**config.mk**
```make
export PLATFORM = ihp-sg13g2
export DESIGN_NAME = rgb_pixel_source
export DESIGN_NICKNAME = d
export VERILOG_FILES = /design/src/rtl/rgb_pixel_source.sv
export SDC_FILE = /design/constraint.sdc
export NUM_CORES = 1
export LEC_CHECK = 0
export BUFFER_PORTS_ARGS = -buffer_cell sg13g2_buf_2
export CORE_ASPECT_RATIO = 1.2
export CORE_UTILIZATION = 59
export CTS_BUF_LIST = sg13g2_buf_4 sg13g2_buf_8
export CTS_CLUSTER_SIZE = 7
export DETAILED_ROUTE_END_ITERATION = 7
export HOLD_SLACK_MARGIN = 0.12
export PLACE_DENSITY = 0.92
export RECOVER_POWER = 25
export SLEW_MARGIN = 20
export SYNTH_ARGS = -nofsm -noshare
export SYNTH_HDL_FRONTEND = slang
export SYNTH_SLANG_ARGS = --single-unit
export TNS_END_PERCENT = 30
```
**constraint.sdc**
```tcl
create_clock -name i_clk -period 5 [get_ports i_clk]
set_input_delay 1 -clock i_clk [delete_from_list [all_inputs] [get_ports i_clk]]
set_output_delay 1 -clock i_clk [all_outputs]
set_load 0.02 [all_outputs]
```
**src/rtl/rgb_pixel_source.sv**
```systemverilog
// rgb_pixel_source: streams packed RGB pixels from a sync ROM into three independent busy/vld channel FIFOs.
// Define RGB_PIXEL_SOURCE_GRAY_EN to push luminance Y=(R+2G+B)>>2 on all channels instead of raw components.
module rgb_pixel_source #(
  parameter int ADDR_W     = 16,
  parameter int FIFO_DEPTH = 4
) (
  input  logic              i_clk,
  input  logic              i_rst,
  input  logic              i_start,
  input  logic [ADDR_W-1:0] i_frame_len,
  output logic              o_active,
  output logic              o_done,
  output logic              o_mem_rd,
  output logic [ADDR_W-1:0] o_mem_addr,
  input  logic [23:0]       i_mem_rdata,
  output logic              o_r_vld,
  output logic [7:0]        o_r_data,
  input  logic              i_r_busy,
  output logic              o_g_vld,
  output logic [7:0]        o_g_data,
  input  logic              i_g_busy,
  output logic              o_b_vld,
  output logic [7:0]        o_b_data,
  input  logic              i_b_busy
);
  localparam int PW = $clog2(FIFO_DEPTH);
  localparam logic [1:0] IDLE  = 2'd0;
  localparam logic [1:0] FETCH = 2'd1;
  localparam logic [1:0] DRAIN = 2'd2;
  localparam logic [1:0] DONE  = 2'd3;

  logic [1:0]        state_q, state_d;
  logic [ADDR_W-1:0] len_q, len_d, cnt_q, cnt_d;
  logic              pend_q, done_q, active_q, start_w;
  logic [2:0]        busy_w, vld_w, room_w, empty_w;
  logic [2:0][7:0]   push_w, head_w;

  assign busy_w     = {i_b_busy, i_g_busy, i_r_busy};
  assign start_w    = state_q == IDLE && i_start;
  assign o_mem_rd   = state_q == FETCH && &room_w;
  assign o_mem_addr = cnt_q;
  assign o_done     = done_q;
  assign o_active   = active_q;
  assign o_r_vld    = vld_w[0];
  assign o_g_vld    = vld_w[1];
  assign o_b_vld    = vld_w[2];
  assign o_r_data   = head_w[0];
  assign o_g_data   = head_w[1];
  assign o_b_data   = head_w[2];

`ifdef RGB_PIXEL_SOURCE_GRAY_EN
  logic [9:0] y_w;
  assign y_w    = (10'(i_mem_rdata[23:16]) + {1'b0, i_mem_rdata[15:8], 1'b0} + 10'(i_mem_rdata[7:0])) >> 2;
  assign push_w = {3{y_w[7:0]}};
`else
  assign push_w = {i_mem_rdata[7:0], i_mem_rdata[15:8], i_mem_rdata[23:16]};
`endif

  always_comb begin
    state_d = state_q;
    len_d   = start_w ? i_frame_len : len_q;
    cnt_d   = start_w ? '0 : cnt_q + ADDR_W'(o_mem_rd);
    if (start_w) state_d = i_frame_len == '0 ? DONE : FETCH;
    else if (state_q == FETCH && o_mem_rd && cnt_d == len_q) state_d = DRAIN;
    else if (state_q == DRAIN && !pend_q && &empty_w) state_d = DONE;
    else if (state_q == DONE) state_d = IDLE;
  end

  always_ff @(posedge i_clk or posedge i_rst)
    if (i_rst) begin
      state_q  <= IDLE;
      len_q    <= '0;
      cnt_q    <= '0;
      pend_q   <= 1'b0;
      done_q   <= 1'b0;
      active_q <= 1'b0;
    end else begin
      state_q  <= state_d;
      len_q    <= len_d;
      cnt_q    <= cnt_d;
      pend_q   <= o_mem_rd;
      done_q   <= state_q == DONE;
      active_q <= start_w | (active_q & ~done_q);
    end

  // Read gating counts the in-flight read so a push can never land on a full FIFO.
  for (genvar c = 0; c < 3; c++) begin : g_ch
    logic [PW:0] wr_q, rd_q, cnt_w;
    logic [7:0]  mem_q [FIFO_DEPTH];
    assign cnt_w      = wr_q - rd_q;
    assign vld_w[c]   = cnt_w != '0;
    assign empty_w[c] = cnt_w == '0;
    assign head_w[c]  = mem_q[rd_q[PW-1:0]];
    assign room_w[c]  = ({1'b0, cnt_w} + {{(PW+1){1'b0}}, pend_q}) < (PW+2)'(FIFO_DEPTH);
    always_ff @(posedge i_clk or posedge i_rst)
      if (i_rst) begin
        wr_q <= '0;
        rd_q <= '0;
        for (int i = 0; i < FIFO_DEPTH; i++) mem_q[i] <= '0;
      end else begin
        if (pend_q) begin
          mem_q[wr_q[PW-1:0]] <= push_w[c];
          wr_q                <= wr_q + 1'b1;
        end
        if (vld_w[c] && !busy_w[c]) rd_q <= rd_q + 1'b1;
      end
  end
endmodule

```
### After elaboration in Yosys (flattened, before gate mapping)

Cells that the tools add are included.

| operators by class | value |
|---|---|
| add/subtract/negate cells | 13 |
| magnitude comparators | 12 |
| equality and inequality tests | 4 |
| multiplexer cells | 24 |
| bitwise operators | 9 |
| reduce and logical (&&, ||, !) cells | 27 |

Operator list:

| operator | count |
|---|---|
| $bwmux 32 | 3 |
| $mux 8 | 9 |
| $bmux 8 s2 | 3 |
| $demux 8 s2 | 3 |
| $add 3x1->3 const B | 6 |
| $ge 3x3->1 const B | 6 |
| $not 2->3 | 6 |
| $add 16x1->16 | 1 |
| $eq 16x16->1 | 1 |
| $logic_not 16->1 | 1 |
| $mux 16 | 1 |
| $add 3x1->4 | 3 |
| $logic_and 1x1->1 | 12 |
| $lt 4x3->1 const B | 3 |
| $mux 2 | 5 |
| $logic_not 3->1 | 3 |
| $lt 3x1->1 const B | 3 |
| $reduce_bool 3->1 | 3 |
| $sub 3x3->3 | 3 |
| $reduce_and 3->1 | 2 |
| $eq 2x2->1 const B | 2 |
| $logic_not 1->1 | 4 |
| $reduce_bool 4->1 | 1 |
| $eq 2x1->1 const B | 1 |
| other kinds (4) | 4 |

| word-level totals | value |
|---|---|
| register bits | 151 |
| logic and storage cells | 113 |

### Longest topological paths before layout

Gate-level depths: netlist of run 1.

| logic depth | value |
|---|---|
| depth in word-level cells | 11 |
| gate-level depth with buffers | 12 |

### Worst setup path after synthesis of run 1

No wires, ideal clock.

| timing | value |
|---|---|
| path type | input to register |
| start point | in i_start |
| end point | reg state_q[1] |
| arrival time | 2.026 ns |
| required time | 4.883 ns |
| setup slack | 2.857 ns |
| cell stages on the path | 9 |
| buffers on the path | 1 |
| cell sequence | inv_1 nor3_2 buf_1 a21oi_1 nor3_1 a21oi_1 or4_1 nor4_2 a21o_1 |

| between the ends | value |
|---|---|
| word-level cells in the longest chain between the ends | 6 |

RTL lines:

| element | line | RTL |
|---|---|---|
| start, declared | 9 | `input logic i_start,` |
| $logic_and 1x1->1 (*) | 39 | `assign start_w = state_q == IDLE && i_start;` |
| $mux 16 | 62 | `cnt_d = start_w ? '0 : cnt_q + ADDR_W'(o_mem_rd);` |
| $eq 16x16->1 | 64 | `else if (state_q == FETCH && o_mem_rd && cnt_d == len_q) state_d = DRAIN;` |
| $logic_and 1x1->1 | 64 |  |
| $mux 2 | 64 |  |
| $mux 2 | 63 | `if (start_w) state_d = i_frame_len == '0 ? DONE : FETCH;` |
| end signal, assigned | 78 | `state_q <= state_d;` |
| end, declared | 32 | `logic [1:0] state_q, state_d;` |

Every way passes the cells marked *; elsewhere a longest branch is shown, timed or not.
A chain may end at the register's enable or synchronous reset.

### Worst setup path after layout of run 1

| timing | value |
|---|---|
| start point | reg g_ch[0].rd_q[0] |
| end point | out o_mem_rd |

| between the ends | value |
|---|---|
| word-level cells in the longest chain between the ends | 5 |

RTL lines:

| element | line | RTL |
|---|---|---|
| start, declared | 88 | `logic [PW:0] wr_q, rd_q, cnt_w;` |
| start signal, assigned | 105 | `if (vld_w[c] && !busy_w[c]) rd_q <= rd_q + 1'b1;` |
| $sub 3x3->3 | 90 | `assign cnt_w = wr_q - rd_q;` |
| $add 3x1->4 | 94 | `assign room_w[c] = ({1'b0, cnt_w} + {{(PW+1){1'b0}}, pend_q}) < (PW+2)'(FIFO_DEPTH);` |
| $lt 4x3->1 | 94 |  |
| $reduce_and 3->1 | 40 | `assign o_mem_rd = state_q == FETCH && &room_w;` |
| $logic_and 1x1->1 | 40 |  |
| end, declared | 13 | `output logic o_mem_rd,` |

Every way passes these cells.

==> reports/results.ini, run 1 <==
[pwr]
pwr-share-seq = 0.504
switching_share = 0.2515
clkPwrFrac = 0.216
power_frac_comb = 0.279
p_int_mw = 3.785
finalPower_mw = 5.058
leakagePower_nw = 563.8
p_per_area_nw_per_um2 = 329.2
p_switching_mw = 1.272
peakVddDrop_uv = 3035

[critical_path]
cp_slowest_cell = dfrbpq_1
endpoint_kind = output pin
crit_arrival_ns = 1.68
crit_start = g_ch[0].rd_q[0]$_DFFE_PP0P_
start_kind = register
worstPathMaxFanout = 7
reg2reg_slack_ns = 2.76
required_ns = 4.00
rr_endpoint = state_q[1]$_DFFE_PP0P_
cp_cell_sequence = nand2b_1 > a21oi_1 > xnor2_1 > nor3_1 > and2_1 > buf_2
path_buf_inv = 1
ff2ff_path_depth = 12
slowest_delay_ns = 0.35
path_class = register to output pin
worstReg2RegStart = g_ch[0].rd_q[1]$_DFFE_PP0P_
cp_top_family = simple AND/OR/NAND/NOR gates

[synth]
yosysTopAreaCell = dfrbpq_1
ys_ff_latch = 151
synth.cells.most_frequent = dfrbpq_1, mux2_1, nand2_1
synth-seq-area-share = 0.5484
synth.top_cell.area_share = 0.5484
yosys-top-cells-area = dfrbpq_1, mux2_1, mux4_1
avgSynthCellArea_um2 = 23.30
yosysMostFrequentCell = dfrbpq_1
syn_nets = 625
ys.flop_type = dfrbpq_1
syn_area_um2 = 13490
yosysWarnings = 1
synthCells = 579
ys_types = 35

[clock_network]
clkTransAtPathRegs_ns = 0.03
clk_latency_ns = 0.30
cts_max_level = 5
cts_tree = built
ctsHoldBuffers = 0
postCtsSetupRepairBufs = 0
cts_sinks = 151
cts_buffers = 49
cts_resized = 0
root_buffer = buf_8
cts_max_path_buffers = 3

[die]
fp.coreArea_um2 = 22390
io_pins = 92
die_w_um = 173.0
start_util = 0.6024
tapCellCount = 0
die-area_um2 = 34710
die_h_um = 200.6
rows = 43

[sta]
rsz0062_at_grt = no
setup_tns_ns = 0
min_period_ns = 2.679
whs_ns = 0.2885
fin_skew_ns = 0.006362
period_share = 0.5357
fmax_mhz = 373.3
setup_viol = 0
finalHoldViolCount = 0
relSlewSlack = 0.6245
slew_viol_final = 0
drv_fanout = 1
worstMarginPinSlew_ns = 0.9414

[cells_and_area]
area_delta_synth_final_pct = 13.91
final.fill_count = 942
fin_nets = 770
drive_above_1_share = 0.1997
final_util = 0.6862
antenna_cells = 0

[place]
dp_hpwl_um = 17420
gp_congestion = 0.5114
port_buffers = 91

[grt]
grt_pass1_wl_um = 37590
antenna_found_initial = 0
grt_pass1_vias = 5351
gr-usage-all-layers = 0.09392
grt_max_degree = 17
grt_overflow_total = 0

[drt]
drc_errors = 0
wirelength_um = 23900
wire_per_inst_um = 32.69
first_pass_iters = 4
wl_metal2_um = 13470
wl_metal4_um = 745
first_iter_violations = 289
wl_metal3_um = 9678
final_antenna_net_count = 0
vias_per_cell = 6.929
num_vias = 5065

[worst_hold_path]
min_path_type = register to register
min_from = g_ch[0].rd_q[2]$_DFFE_PP0P_
hold-path-endpoint = g_ch[0].rd_q[2]$_DFFE_PP0P_
hold_depth = 1

[run_status]
outcome = complete, but fails checks
violations = max-fanout violations

[flow_run]
drv_cap = 0

state kept, by name, summed over array words and instances (netlist names):
signal      count
len_q          16
o_done          1
g_ch.wr_q       9
g_ch.mem_q     96
g_ch.rd_q       9
state_q         2
pend_q          1
o_active        1
o_mem_addr     16
stage by stage:
stage                     cell area [um^2]  worst slack (ns)  std cells
after floorplan                      13490             1.219        579
after global placement               14180             2.584        673
after detailed placement             14180             2.535        673
after CTS                            15380             2.399        731
after global routing                 15360             2.179        731
final                                15360             2.321        731
worst max-delay path by stage:
stage / to / depth (start not counted)
2_1_floorplan: g_ch[0].mem_q[0]$_DFFE_PP0P_ / 1
3_3_place_gp: state_q[1]$_DFFE_PP0P_ / 11
3_5_place_dp: state_q[1]$_DFFE_PP0P_ / 11
4_1_cts: o_mem_rd / 6
5_1_grt: o_mem_rd / 6
6_report: o_mem_rd / 6
power by group through the flow:
stage                     clock, mW  sequential, mW  combinational, mW
final                          1.09            2.55               1.41
after global routing           1.16            2.59               1.53
after CTS                      1.10            2.55               1.44
after detailed placement          0            2.56               1.42
after global placement            0            2.53               1.39
after floorplan                   0            2.46               1.18
area by class of cell:
| type | instances | area, um^2 | area share |
|---|---|---|---|
| Sequential cell | 151 | 7397 | 0.4815 |
| Multi-Input combinational cell | 371 | 5534 | 0.3602 |
| Timing Repair Buffer | 138 | 1158 | 0.07534 |
| Clock buffer | 49 | 1156 | 0.07522 |
| Inverter | 13 | 70.76 | 0.004606 |
| Clock inverter | 9 | 48.99 | 0.003188 |
layer usage:
metal	vias to the layer above	GRT usage	share of wire
Metal1	2508	-	-
Metal2	2422	0.2620	0.56
Metal3	133	0.1309	0.40
Metal4	2	0.0008019	0.031
Metal5	-	0	0.00017
logic make-up (layout without fill, tap and decap cells):
kind of cell | Yosys count | in the layout | share of synthesized area
buffers and inverters | 57 | 209 | 0.04076
AND/OR/NAND/NOR | 155 | 155 | 0.1119
flip-flops | 151 | 151 | 0.5484
multiplexers | 142 | 142 | 0.2265
XOR/XNOR | 43 | 43 | 0.04627
AO/OA/AOI/OAI | 31 | 31 | 0.02610
cells in the final DEF (no fill, tap or decap), types with 2 or more instances in the layout:
cell type and n:
a21o_1 15, a21oi_1 9, and2_1 7, and3_1 3
and4_1 3, buf_1 52, buf_2 86, buf_8 49
dfrbpq_1 151, inv_1 22, mux2_1 118, mux4_1 24
nand2_1 32, nand2b_1 10, nand3_1 26, nand3b_1 6
nand4_1 13, nor2_1 23, nor2b_1 3, nor3_1 9
nor3_2 2, nor4_1 6, nor4_2 6, o21ai_1 4
or3_1 2, or4_1 2, xnor2_1 28, xor2_1 15
(Power assumes the default switching activity.)
==> run 2: changes to the inputs <==
- clock period: 5 -> 2.57 ns (I/O delays scaled with it)
==> run 2 against run 1 <==
- the run still ends with max-fanout violations unresolved
- critical endpoint unchanged
- largest power group unchanged
- worst hold slack improved by 0.0096 ns
- final area rose by 0.26%
- first-iteration DRC count grew 2.4%
- sequential share of layout area fell by 0.13 points
- clock power is 96% higher
- sequential power is 94% higher
- critical path type unchanged
==> reports/results.ini, run 2 (same netlist as run 1, synthesis figures left out) <==
[run_status]
outcome = complete, but fails checks
violations = max-fanout violations

[die]
rows = 43
io_pins = 92
die_h_um = 200.6
tapCellCount = 0
die_w_um = 173.0
die-area_um2 = 34710
fp.coreArea_um2 = 22390
start_util = 0.6024

[cells_and_area]
layout_commonest_cell = dfrbpq_1
drive_above_1_share = 0.2068
stdcell_area_um2 = 15400
largest_reg_flops = 96
final_cell_mix = dfrbpq_1, mux2_1, buf_2
final.fill_count = 916
fin_nets = 774
antenna_cells = 0
top_register = g_ch.mem_q
area_delta_synth_final_pct = 14.21
final_cell_count_no_fill = 735

[worst_hold_path]
hold_depth = 1
min_path_type = register to register
min_from = g_ch[2].wr_q[2]$_DFFE_PP0P_

[sta]
fin_skew_ns = 0.01367
relSlewSlack = 0.7664
fmax_mhz = 452.0
period_share = 0.8608
drv_fanout = 1
setup_tns_ns = 0
worstMarginPinSlew_ns = 0.5858
finalHoldViolCount = 0
rsz0062_at_grt = no
min_period_ns = 2.212
slew_viol_final = 0
setup_viol = 0

[clock_network]
clk_latency_ns = 0.31
clkTransAtPathRegs_ns = 0.02
cts_tree = built
cts_max_path_buffers = 3
cts_buffers = 49
cts_max_level = 5
cts_sinks = 151
postCtsSetupRepairBufs = 0
root_buffer = buf_8
cts_resized = 0
ctsHoldBuffers = 0

[pwr]
peakVddDrop_uv = 9411
p_int_mw = 7.369
finalPower_mw = 9.864
power_frac_comb = 0.282
pwr-share-seq = 0.502
p_switching_mw = 2.494
leakagePower_nw = 564.7
clkPwrFrac = 0.217
p_per_area_nw_per_um2 = 640.3
switching_share = 0.2528

[grt]
gr-usage-all-layers = 0.09380
grt_overflow_total = 0
antenna_found_initial = 0
grt_pass1_vias = 5318
grt_max_degree = 17
grt_pass1_wl_um = 37450

[critical_path]
endpoint_kind = output pin
start_kind = register
worstPathMaxFanout = 8
reg2reg_slack_ns = 0.50
crit_start = g_ch[1].rd_q[0]$_DFFE_PP0P_
crit_arrival_ns = 1.70
worstReg2RegStart = g_ch[1].rd_q[0]$_DFFE_PP0P_
required_ns = 2.06
path_class = register to output pin
ff2ff_path_depth = 10

[place]
port_buffers = 91
gp_congestion = 0.4978
dpl_cell_area_um2 = 14210
dp_hpwl_um = 17180
dp_cells = 677

[drt]
num_vias = 5039
final_antenna_net_count = 0
drc_errors = 0
first_pass_iters = 4
wirelength_um = 23800
first_iter_violations = 296
wire_per_inst_um = 32.39
vias_per_cell = 6.856

[flow_run]
drv_cap = 0

run 2: cell count changes in the layout (fill, tap and decap cells not counted), sizes merged:
| cell | change |
|---|---|
| buf | +4 |
run 2: layer usage:
layer   vias up  global-route usage  routed length, um
Metal3      144              0.1362               9710
Metal2     2368              0.2533              13190
Metal4        0            0.001738                904
Metal1     2527                   -                  -
Metal5        -                   0                  0
run 2: worst paths after layout:
check	endpoint
max	o_mem_rd
max in group asynchronous	g_ch[1].mem_q[10]$_DFFE_PP0P_
min	g_ch[2].wr_q[2]$_DFFE_PP0P_
max reg2reg	state_q[1]$_DFFE_PP0P_
min reg2reg	g_ch[2].wr_q[2]$_DFFE_PP0P_
min in group asynchronous	g_ch[0].wr_q[0]$_DFFE_PP0P_
run 2: stage by stage:
step                worst slack [ns]  utilization  hold slack [ns]
global placement              0.6682       0.6346           0.2796
finish                        0.3577       0.6880           0.2981
CTS                           0.3743       0.6884           0.2989
global route                  0.2564       0.6880           0.3126
detailed placement            0.5940       0.6346           0.2931
floorplan                     0.5355            -           0.2683
run 2: power groups by stage:
| stage | sequential (mW) | clock [mW] | combinational [mW] |
|---|---|---|---|
| finish | 4.95 | 2.14 | 2.78 |
| floorplan | 4.77 | 0 | 2.29 |
| global route | 5.03 | 2.24 | 2.99 |
| CTS | 4.95 | 2.14 | 2.80 |
| detailed placement | 4.97 | 0 | 2.76 |
| global placement | 4.90 | 0 | 2.70 |
run 2: area by class of cell:
cell class                 instances  area, um^2  area share
multi-input combinational        371        5534      0.3592
clock buffer                      49        1156     0.07503
clock inverter                     9       48.99    0.003180
timing repair buffer             142        1198     0.07774
sequential                       151        7397      0.4802
inverter                          13       70.76    0.004594
run 2: worst max-delay path, stage by stage (launching register included):
cell,delay [ns]
dfrbpq_1,0.30
nand2b_1,0.17
a21oi_1,0.11
xnor2_1,0.11
buf_1,0.19
nor3_2,0.17
and2_1,0.21
buf_2,0.14
==> run 3: changes to the inputs <==
- RECOVER_POWER: 25 -> default
==> run 3 against run 2 <==
- total power about the same
- highest routed layer is now Metal5
- critical path type unchanged
- first-iteration DRC count down 2.4%
- the run still ends with max-fanout violations unresolved
- core utilization about the same
- sequential cell count unchanged
==> reports/results.ini, run 3 (same netlist as run 1, synthesis figures left out) <==
[sta]
drv_fanout = 1
slew_viol_final = 0
min_period_ns = 2.210
fmax_mhz = 452.4
relSlewSlack = 0.7664
setup_tns_ns = 0
rsz0062_at_grt = no
worstMarginPinSlew_ns = 0.5857
finalHoldViolCount = 0
fin_skew_ns = 0.01303
period_share = 0.8601
setup_viol = 0

[place]
gp_congestion = 0.4978
dp_hpwl_um = 17180
port_buffers = 91

[grt]
gr-usage-all-layers = 0.09380
use_metal3 = 0.1362
grt_pass1_wl_um = 37450
busiest_layer = Metal2
metal4_usage = 0.001738
grt_pass1_vias = 5318
grt_overflow_total = 0
antenna_found_initial = 0
grt_max_degree = 17
metal2_usage = 0.2533

[cells_and_area]
top_register = g_ch.mem_q
final_util = 0.6884
largest_reg_flops = 96
antenna_cells = 0
layout_commonest_cell = dfrbpq_1
area_delta_synth_final_pct = 14.29
fin_nets = 774
final_cell_mix = dfrbpq_1, mux2_1, buf_2
drive_above_1_share = 0.2109

[clock_network]
cts_sinks = 151
cts_max_path_buffers = 3
postCtsSetupRepairBufs = 0
root_buffer = buf_8
clk_latency_ns = 0.31
cts_resized = 0
clkTransAtPathRegs_ns = 0.02
cts_buffers = 49
ctsHoldBuffers = 0
cts_max_level = 5
cts_tree = built

[die]
tapCellCount = 0
rows = 43
fp.coreArea_um2 = 22390
die-area_um2 = 34710
start_util = 0.6024
die_h_um = 200.6
die_w_um = 173.0
io_pins = 92

[drt]
wirelength_um = 23800
first_pass_iters = 4
wire_per_inst_um = 32.38
final_antenna_net_count = 0
drc_errors = 0
vias_per_cell = 6.857
num_vias = 5040
first_iter_violations = 289

[critical_path]
cp_top_family = simple AND/OR/NAND/NOR gates
cp_slowest_cell = dfrbpq_1
slowest_delay_ns = 0.30
ff2ff_path_depth = 10
cp.depth = 7
endpoint_kind = output pin
crit_arrival_ns = 1.70
path_buf_inv = 2
cp_cell_sequence = nand2b_1 > a21oi_1 > xnor2_1 > buf_1 > nor3_2 > and2_1 > buf_2
required_ns = 2.06
worstPathMaxFanout = 8
start_kind = register
path_class = register to output pin

[run_status]
violations = max-fanout violations
outcome = complete, but fails checks

[pwr]
leakagePower_nw = 563.7
finalPower_mw = 9.865
peakVddDrop_uv = 9412
p_per_area_nw_per_um2 = 639.9

[flow_run]
drv_cap = 0

[worst_hold_path]
min_path_type = register to register
hold_depth = 1

run 3: cell types whose count changed in the layout (fill, tap and decap cells not counted):
cell / previous run / this run
inv_1: 22 / 21
nor3_1: 9 / 8
inv_2: 0 / 1
buf_1: 50 / 49
buf_2: 92 / 93
nor3_2: 2 / 3
run 3: power breakdown:
group	switching, mW	internal [mW]
Clock	0.729	1.40
Sequential	0.459	4.49
Combinational	1.31	1.48
run 3: layout make-up:
cell class,instances,area [um^2]
fill,917,6976
multi-input combinational,371,5541
clock buffer,49,1156
clock inverter,9,48.99
sequential,151,7397
inverter,13,72.58
timing repair buffer,142,1199
run 3: routing by layer:
layer,up-vias,wire (um)
Metal5,-,5
Metal4,2,806
Metal3,148,9677
Metal2,2368,13310
Metal1,2522,-
run 3: worst paths after layout:
check	endpoint	startpoint	slack, ns
hold reg to reg	g_ch[2].wr_q[2]$_DFFE_PP0P_	g_ch[2].wr_q[2]$_DFFE_PP0P_	0.30
max in group asynchronous	g_ch[1].mem_q[10]$_DFFE_PP0P_	i_rst	1.38
setup reg to reg	state_q[1]$_DFFE_PP0P_	g_ch[1].rd_q[0]$_DFFE_PP0P_	0.51
hold / removal	g_ch[2].wr_q[2]$_DFFE_PP0P_	g_ch[2].wr_q[2]$_DFFE_PP0P_	0.30
min in group asynchronous	g_ch[0].wr_q[0]$_DFFE_PP0P_	i_rst	0.64
setup / recovery	o_mem_rd	g_ch[1].rd_q[0]$_DFFE_PP0P_	0.36
run 3: per-stage QoR:
step                      area, um^2  setup WS [ns]  cells  hold WS [ns]
after floorplan                13490         0.5355    579        0.2683
after global placement         14210         0.6682    677        0.2796
after detailed placement       14210         0.5940    677        0.2931
after CTS                      15420         0.3743    735        0.2989
after global routing           15420         0.2564    735        0.3126
final                          15420         0.3596    735        0.2981
